==> src/rtl/output_expand.sv <==
// Re-expands a tile's compact owned-channel stream to total_ochan beats per pixel, filling non-owned channels.
// One-cycle output register (zero latency when the tile owns every channel); ready_i low holds register and counter.
module output_expand #(
  parameter int              qw          = 8,
  parameter int              total_ochan = 8,
  parameter int              start_ochan = 0,
  parameter int              end_ochan   = 8,
  parameter logic [qw-1:0]   FILL        = '0
) (
  input  logic          clk,
  input  logic          rstn,
  input  logic [qw-1:0] data_i,
  input  logic          valid_i,
  output logic          ready_o,
  output logic [qw-1:0] data_o,
  output logic          valid_o,
  input  logic          ready_i,
  output logic          last_o
);

  localparam int CW = (total_ochan > 1) ? $clog2(total_ochan) : 1;
  localparam logic [CW-1:0] LAST_C = CW'(total_ochan - 1);
  localparam bit TRANSP = ((end_ochan - start_ochan) == total_ochan);

  logic [CW-1:0] och_cnt;
  logic          out_vld;
  logic          out_last;
  logic [qw-1:0] out_data;

  logic load_en;
  logic in_win;
  logic load;
  logic cnt_wrap;
  logic cnt_adv;

  always_comb begin
    load_en  = ~out_vld | ready_i;
    in_win   = (int'(och_cnt) >= start_ochan) && (int'(och_cnt) < end_ochan);
    load     = load_en & (in_win ? valid_i : 1'b1);
    cnt_wrap = (och_cnt == LAST_C);
    // In transparent mode the counter only tracks accepted beats to generate last_o.
    cnt_adv  = TRANSP ? (valid_i & ready_i) : load;
  end

  always_ff @(posedge clk or negedge rstn) begin
    if (!rstn) begin
      och_cnt  <= '0;
      out_vld  <= 1'b0;
      out_data <= '0;
      out_last <= 1'b0;
    end else begin
      if (cnt_adv) begin
        och_cnt <= cnt_wrap ? '0 : och_cnt + CW'(1);
      end
      if (load) begin
        out_vld  <= 1'b1;
        out_data <= in_win ? data_i : FILL;
        out_last <= cnt_wrap;
      end else if (load_en) begin
        out_vld  <= 1'b0;
      end
    end
  end

  assign ready_o = TRANSP ? ready_i : (load_en & in_win);
  assign data_o  = TRANSP ? data_i  : out_data;
  assign valid_o = TRANSP ? valid_i : out_vld;
  assign last_o  = TRANSP ? cnt_wrap : out_last;

endmodule

==> config.mk <==
export PLATFORM = ihp-sg13g2
export DESIGN_NAME = output_expand
export DESIGN_NICKNAME = d
export VERILOG_FILES = /design/src/rtl/output_expand.sv
export SDC_FILE = /design/constraint.sdc
export NUM_CORES = 1
export LEC_CHECK = 0
export BUFFER_PORTS_ARGS = -buffer_cell sg13g2_buf_2
export CORE_AREA = 18 18 81 84
export CTS_BUF_LIST = sg13g2_buf_16
export CTS_CLUSTER_SIZE = 6
export DETAILED_ROUTE_END_ITERATION = 12
export DIE_AREA = 0 0 99 102
export PLACE_DENSITY = 0.3
export SKIP_CTS_REPAIR_TIMING = 1
export SLEW_MARGIN = 20
export SYNTH_ARGS = -nofsm -noshare
export SYNTH_HDL_FRONTEND = slang
export SYNTH_SLANG_ARGS = --single-unit
==> constraint.sdc <==
create_clock -name clk -period 0.8 [get_ports clk]
set_input_delay 0.16 -clock clk [delete_from_list [all_inputs] [get_ports clk]]
set_output_delay 0.16 -clock clk [all_outputs]
set_load 0.03 [all_outputs]
* Word level (Yosys, flattened, before mapping)
Index checks and enable logic that the tools add are counted.
W data, S select, Z words.
** Operators by class
- Reduce and logical (&&, ||, !) cells :: 0
- Div/mod/pow operators :: 0
- Shift-type cells :: 0
- Bitwise operators :: 1
- Equality and inequality tests :: 1
- $add $sub $neg :: 1
- Multiply operators :: 0
- $lt $le $gt $ge :: 0
- Mux-type cells :: 1
** Operator list (count)
- $add A3 B1 Y3 const B :: 1
- $eq A3 B3 Y1 const B :: 1
- $mux W3 :: 1
- $and A1 B1 Y1 :: 1
** Word-level totals
- Word-level logic and storage cells :: 5
- Bits in writable memories :: 0
- Flip-flop bits (word level) :: 3
- ROM bits :: 0
- Output and inout port bits :: 11
- Memories :: 0
- Latch bits :: 0

* Depth between registers and ports, before layout
Gate-level depths: netlist of run 1.
- Depth after elaboration :: 2
- Gate-level depth with buffers :: 2
- Gate-level depth less buffers :: 2

* Least setup slack after synthesis of run 1
OpenSTA, ideal clock, no wires.
- Path kind :: register to output
- From :: reg och_cnt[0]
- To :: out last_o
- Arrival :: 389 ps
- Setup slack :: 251 ps
- Stages on the path, launching flop included :: 2
- Path through :: dfrbpq_1 > and3_1
** On the way
- Cells in the longest elaborated chain, start to end :: 1
** Ends and longest elaborated chain
- from (decl) :: line 25 : logic [CW-1:0] och_cnt;
- from (signal assigned) :: line 53 : och_cnt <= cnt_wrap ? '0 : och_cnt + CW'(1);
- $eq A3 B3 Y1 :: line 40 : cnt_wrap = (och_cnt == LAST_C);
- to (decl) :: line 18 : output logic last_o
Every way passes these cells.

* Final worst setup path of run 1
Ends and elaborated chain as after synthesis.

==> flow_summary.json, run 1 <==
{
  "fin_setup_tns_ps": 0,
  "areaGrowthSynthToFinish_pct": 40.7,
  "synth_fp_nets": 32,
  "path_max_fanout": 4,
  "ant_nets": 0,
  "max_flop_register": "och_cnt",
  "numCtsBuffers": 3,
  "overflow": 0,
  "diodes": 0,
  "drv_fanout": 0,
  "synth.distinct_cells": 7,
  "rsz0062_at_grt": "no",
  "power_density_nw_per_um2": 2550,
  "largest_register_ff_count": 3,
  "rows": 17,
  "total_power_mw": 1.09,
  "postPlaceCellArea_sq_um": 285,
  "cp_data_required_time_ps": 640,
  "ys_seq_elements": 3,
  "drt_first_iter_violations": 8,
  "status": "complete, no violations",
  "drt-pass1-iter-count": 2,
  "critPathLaunchType": "register",
  "tritoncts": "done",
  "vias_per_cell": 5.30,
  "clock-sinks": 3,
  "antenna_found_initial": 0,
  "finalWorstSetupSlack_ps": 86.5,
  "hp-class": "input port to asynchronous set/reset pin",
  "synth.cell_area_sq_um": 303,
  "rr_worst_depth": 2,
  "leakage_nw": 227,
  "irDropWorstVdd_mv": 6.88,
  "ys_seq_area_share_pct": 48.5,
  "final_area_sq_um": 426,
  "crit_type": "register to output port",
  "die_area_sq_um": 10100,
  "io_buffers": 6,
  "grt_max_degree": 5,
  "die_h_um": 102,
  "syn_inst": 20,
  "drive_gt1_share_pct": 45.0,
  "setup_viol": 0,
  "skew_ps": 0.238,
  "vias": 106,
  "hold_violations": 0,
  "slew_headroom_pct": 95.5,
  "taps": 0,
  "fin_crit_sh_pct": 89.2,
  "drc": 0,
  "endpoint_kind": "output port",
  "clk_latency_ps": 110,
  "clk_pin_slew_ps": 20,
  "rrSetupSlack_ps": 240,
  "h-tree-depth": 1,
  "grt_use_total_pct": 0.928,
  "top_regs": "och_cnt (3)",
  "cap_violations": 0,
  "die_w_um": 99,
  "grt_pass1_vias": 139,
  "crit_arrival_ps": 550,
  "syn_area_per_cell_sq_um": 15.2,
  "core_area_sq_um": 4010,
  "drv_slew": 0,
  "gp_congestion": 0.484,
  "ios": 23,
  "drt-total-wl_um": 482,
  "post-place-ws_ps": 193,
  "period_needed_ps": 714,
  "r2r-start": "och_cnt[0]",
  "tightest_slew_ps": 112,
  "yosys_warnings": 1,
  "clockBufferDepth": 2,
  "layout.nets": 33,
  "initial_core_util_pct": 7.56,
  "cts_root_buf": "buf_16",
  "wl_per_cell_um": 24.1,
  "final_util_pct": 10.6,
  "r2r_end": "och_cnt[2]",
  "grt_pass1_wl_um": 784,
  "max_freq_mhz": 1400
}
-- power by group --
part	total, mW	switching [mW]	internal (mW)
sequential	0.346	0.0374	0.309
combinational	0.0975	0.0439	0.0535
clock	0.644	0.0971	0.547
-- through the flow --
step / hold slack (ps) / std cells
finish: 232 / 20
global route: 235 / 20
floorplan: 257 / 20
detailed placement: 277 / 16
global placement: 268 / 16
CTS: 233 / 20
-- worst max-delay path by stage --
stage	endpoint	from	slack [ps]	cells past startpoint
final	last_o	och_cnt[0]	90	2
after CTS	last_o	och_cnt[0]	70	2
after global routing	last_o	och_cnt[0]	30	2
after detailed placement	och_cnt[2]	ready_i	190	3
after floorplan	last_o	och_cnt[0]	250	1
after global placement	last_o	och_cnt[0]	190	2
-- critical path: stages (launching register included) --
cell,delay (ps)
dfrbpq_1,200
and3_1,120
buf_2,110
-- synthesized netlist by cell type --
cell / instances / area [sq um]
nand3_1: 1 / 9.07
nand4_1: 1 / 10.9
buf_1: 10 / 72.6
dfrbpq_1: 3 / 147
and3_1: 1 / 12.7
nand2_1: 1 / 7.26
xnor2_1: 3 / 43.5
-- routing by layer --
metal   wire length, um  track usage [%]  vias up
Metal5                0                0        -
Metal1                -                -       57
Metal3              330             2.38        0
Metal4                0                0        0
Metal2              151             1.18       49
-- area by class of cell --
cell class | count | area (sq um)
Timing Repair Buffer | 6 | 54.4
Clock inverter | 1 | 5.44
Fill cell | 304 | 3580
Multi-Input combinational cell | 7 | 83.5
Clock buffer | 3 | 136
Sequential cell | 3 | 147
-- kinds of logic after synthesis --
group	synth area share (%)
XOR/XNOR	14.4
flip-flops	48.5
buffers and inverters	24.0
AND/OR/NAND/NOR	13.2
-- layout by cell type (no fill, tap or decap) --
cell      instances
buf_2             6
xnor2_1           3
nand3_1           1
nand2_1           1
dfrbpq_1          3
inv_1             1
and3_1            1
buf_16            3
nand4_1           1
Power figures use the tool's default switching activity.
==> run 2, diff against run 1 <==
- CTS_CLUSTER_DIAMETER: default -> 40
- PLACE_DENSITY: 0.3 -> default
==> run 2 against run 1 <==
  * Global-route usage unchanged
  * Combinational power decreased by 0.9%
  * Sequential power increased by 1%
  * Largest power group unchanged
  * Largest cell class unchanged
  * Register-to-register slack got worse by 20 ps
  * Via count increased by 9.4%
  * Flip-flop and latch count unchanged
  * Cell area unchanged
  * Core utilization unchanged
  * Maximum frequency decreased by 0.37%
==> flow_summary.json, run 2 (synthesized netlist as in run 1, its figures left out) <==
{
  "layout.nets": 33,
  "clk_pin_slew_ps": 20,
  "grt_pass1_vias": 141,
  "clk_latency_ps": 110,
  "cap_violations": 0,
  "antenna_found_initial": 0,
  "io_buffers": 6,
  "top_regs": "och_cnt (3)",
  "r2r-start": "och_cnt[0]",
  "core_area_sq_um": 4010,
  "gp_congestion": 0.505,
  "drc": 0,
  "drive_gt1_share_pct": 45.0,
  "internal_power_mw": 0.909,
  "clock-sinks": 3,
  "vias": 116,
  "irDropWorstVdd_mv": 6.23,
  "final_area_sq_um": 426,
  "path_max_fanout": 4,
  "power_frac_comb_pct": 8.8,
  "postPlaceCellArea_sq_um": 285,
  "drt-pass1-iter-count": 2,
  "numCtsBuffers": 3,
  "drt-total-wl_um": 501,
  "p_seq_share_pct": 32.0,
  "p_sw_mw": 0.183,
  "cp_data_required_time_ps": 640,
  "status": "complete, no violations",
  "drt_first_iter_violations": 2,
  "initial_core_util_pct": 7.56,
  "diodes": 0,
  "grt_max_degree": 5,
  "vias_per_cell": 5.80,
  "fillers": 306,
  "crit_type": "register to output port",
  "final_common_cell": "buf_2",
  "post-place-ws_ps": 177,
  "slew_headroom_pct": 95.0,
  "tightest_slew_ps": 125,
  "leakage_nw": 227,
  "ant_nets": 0,
  "period_needed_ps": 716,
  "clockBufferDepth": 2,
  "die_w_um": 99,
  "hp-class": "input port to asynchronous set/reset pin",
  "fin_crit_sh_pct": 89.5,
  "setup_viol": 0,
  "areaGrowthSynthToFinish_pct": 40.7,
  "wl_per_cell_um": 25.1,
  "drv_fanout": 0,
  "largest_register_ff_count": 3,
  "taps": 0,
  "power_density_nw_per_um2": 2560,
  "hold_violations": 0,
  "p_sw_share_pct": 16.7,
  "drv_slew": 0,
  "final_cell_mix": "6 x buf_2, 3 x xnor2_1, 3 x buf_16, 3 x dfrbpq_1",
  "cts_root_buf": "buf_16",
  "finalWorstSetupSlack_ps": 83.8,
  "max_flop_register": "och_cnt",
  "ios": 23,
  "critPathLaunchType": "register",
  "tritoncts": "done",
  "fin_setup_tns_ps": 0,
  "max_freq_mhz": 1400,
  "cp-startpoint": "och_cnt[0]",
  "rsz0062_at_grt": "no",
  "skew_ps": 0.149,
  "endpoint_kind": "output port",
  "die_h_um": 102,
  "overflow": 0,
  "grt_pass1_wl_um": 806,
  "rows": 17,
  "crit_arrival_ps": 560,
  "die_area_sq_um": 10100,
  "grt_use_total_pct": 0.928,
  "h-tree-depth": 1,
  "clock_power_share_pct": 59.2
}
## run 2: cell counts in the layout (fill, tap and decap cells not counted)
No cell type changed its count.
## run 2: area by class of cell
| cell class | count | area [sq um] | share of cell area [%] |
|---|---|---|---|
| Clock buffer | 3 | 136 | 31.9 |
| Clock inverter | 1 | 5.44 | 1.28 |
| Multi-Input combinational cell | 7 | 83.5 | 19.6 |
| Sequential cell | 3 | 147 | 34.5 |
| Timing Repair Buffer | 6 | 54.4 | 12.8 |
## run 2: final timing paths
path / to / slack (ps) / cells after the start
worst max-delay path: last_o / 80 / 2
worst min-delay path: och_cnt[0] / 230 / 1
worst max register to register: och_cnt[2] / 220 / 2
worst min register to register: och_cnt[2] / 280 / 1
max in group asynchronous: och_cnt[2] / 550 / 1
min in group clk: och_cnt[0] / 250 / 3
## run 2: worst max-delay path, cell delays in order, from the launching register on
cell and delay (ps):
dfrbpq_1 210, and3_1 120, buf_2 110
## run 2: per-stage QoR
stage          total power, mW  hold slack (ps)  cells  utilization, %
2_1_floorplan            0.440              257     20               -
3_3_place_gp             0.446              270     16            7.10
3_5_place_dp             0.452              283     16            7.10
4_1_cts                   1.10              226     20            10.6
5_1_grt                   1.13              230     20            10.6
6_report                  1.09              227     20            10.6
## run 2: routing by layer
layer	part of all wire, %	GRT usage (%)	wire length, um	vias to the layer above
Metal3	48	1.45	239	0
Metal1	-	-	-	58
Metal5	0	0	0	-
Metal4	0	0	0	0
Metal2	52	2.35	262	58
## run 2: power groups by stage
| stage | combinational (mW) | sequential, mW | clock (mW) |
|---|---|---|---|
| after floorplan | 0.100 | 0.340 | 0 |
| after global placement | 0.0977 | 0.348 | 0 |
| after global routing | 0.108 | 0.359 | 0.667 |
| final | 0.0966 | 0.350 | 0.646 |
| after detailed placement | 0.0988 | 0.354 | 0 |
| after CTS | 0.0990 | 0.352 | 0.654 |
==> run 3, diff against run 2 <==
- HOLD_SLACK_MARGIN: default -> 0.05
- SLEW_MARGIN: 20 -> default
- clock period: 0.8 -> 0.91 ns (I/O delays scaled with it)
==> run 3 against run 2 <==
  * Register-to-register slack improved by 130 ps
  * Combinational power fell by 10%
  * Core utilization did not move
  * Clock-buffer cell count did not move
  * Non-clock buffer count did not move
  * Final cell count did not move
  * Clock power fell by 12%
  * Via count rose by 5.2%
  * Die area did not move
  * Total power fell by 12%
  * Sequential share of layout area did not move
  * Critical path type unchanged
==> flow_summary.json, run 3 (synthesized netlist as in run 1, its figures left out) <==
{
  "crit_arrival_ps": 560,
  "clk_pin_slew_ps": 20,
  "critical_path.max_stage_delay_ps": 200,
  "clockBufferDepth": 2,
  "drive_gt1_share_pct": 45.0,
  "tritoncts": "done",
  "final_util_pct": 10.6,
  "grt_use_total_pct": 0.866,
  "path_max_fanout": 3,
  "drt-total-wl_um": 507,
  "layout.nets": 33,
  "initial_core_util_pct": 7.56,
  "hp-class": "input port to asynchronous set/reset pin",
  "r2r_end": "och_cnt[2]",
  "crit_slowest_cell": "dfrbpq_1",
  "postPlaceCellArea_sq_um": 285,
  "drv_slew": 0,
  "grt_pass1_wl_um": 763,
  "final_common_cell": "buf_2",
  "drv_fanout": 0,
  "critPathLaunchType": "register",
  "overflow": 0,
  "gp_congestion": 0.505,
  "final_cell_mix": "6 x buf_2, 3 x xnor2_1, 3 x buf_16, 3 x dfrbpq_1",
  "max_flop_register": "och_cnt",
  "antenna_found_initial": 0,
  "clk_latency_ps": 110,
  "skew_ps": 0.215,
  "rsz0062_at_grt": "no",
  "h-tree-depth": 1,
  "core_area_sq_um": 4010,
  "clock-sinks": 3,
  "critPathBufInv": 1,
  "slew_headroom_pct": 95.7,
  "areaGrowthSynthToFinish_pct": 40.7,
  "r2r-start": "och_cnt[1]",
  "ant_nets": 0,
  "grt_max_degree": 5,
  "die_h_um": 102,
  "status": "complete, no violations",
  "power_density_nw_per_um2": 2260,
  "final_area_sq_um": 426,
  "cap_violations": 0,
  "period_needed_ps": 739,
  "diodes": 0,
  "wl_per_cell_um": 25.4,
  "rr_worst_depth": 2,
  "drt_first_iter_violations": 1,
  "top_regs": "och_cnt (3)",
  "leakage_nw": 226,
  "io_buffers": 6,
  "fin_crit_sh_pct": 81.2,
  "vias": 122,
  "ios": 23,
  "cts_root_buf": "buf_16",
  "tightest_slew_ps": 108,
  "die_w_um": 99,
  "path_cells": "and3_1 -> buf_2",
  "die_area_sq_um": 10100,
  "grt_pass1_vias": 129,
  "irDropWorstVdd_mv": 3.79,
  "fin_setup_tns_ps": 0,
  "setup_viol": 0,
  "drt-pass1-iter-count": 2,
  "crit_type": "register to output port",
  "rows": 17,
  "vias_per_cell": 6.10,
  "path_delay_family": "flip-flops",
  "hold_violations": 0,
  "rrSetupSlack_ps": 350,
  "taps": 0,
  "drc": 0,
  "max_freq_mhz": 1350,
  "largest_register_ff_count": 3,
  "endpoint_kind": "output port",
  "numCtsBuffers": 3,
  "cp_data_required_time_ps": 730
}
## run 3: cell counts in the layout (fill, tap and decap cells not counted)
No cell type changed its count.
## run 3: worst register-to-register path, stage delays in order, from the launching register on
cell and delay (ps):
dfrbpq_1 200, nand4_1 130, xnor2_1 110
## run 3: how the worst max path moves through the flow
stage          startpoint    endpoint  cells after the start
3_3_place_gp      ready_i  och_cnt[2]                      3
5_1_grt        och_cnt[1]      last_o                      2
3_5_place_dp   och_cnt[0]      last_o                      2
6_report       och_cnt[1]      last_o                      2
4_1_cts        och_cnt[1]      last_o                      2
2_1_floorplan  och_cnt[0]      last_o                      1
## run 3: area by class of cell
class / instances / area [sq um]
multi-input combinational: 7 / 83.5
sequential: 3 / 147
clock buffer: 3 / 136
timing repair buffer: 6 / 54.4
fill: 309 / 3580
clock inverter: 1 / 5.44
## run 3: metal layers
layer	vias to the layer above	wire length (um)	GRT usage (%)
Metal4	0	0	0
Metal2	65	221	1.83
Metal1	57	-	-
Metal5	-	0	0
Metal3	0	286	1.64
## run 3: metrics by stage
stage / power, mW / cells / hold WS [ps] / setup WS [ps]
2_1_floorplan: 0.387 / 20 / 259 / 339
4_1_cts: 0.974 / 20 / 249 / 157
3_3_place_gp: 0.394 / 16 / 272 / 288
5_1_grt: 0.992 / 20 / 251 / 147
6_report: 0.963 / 20 / 250 / 171
3_5_place_dp: 0.399 / 16 / 274 / 284
## run 3: where the power goes
group,switching (mW),internal (mW)
Clock,0.0883,0.481
Combinational,0.0398,0.0470
Sequential,0.0348,0.272
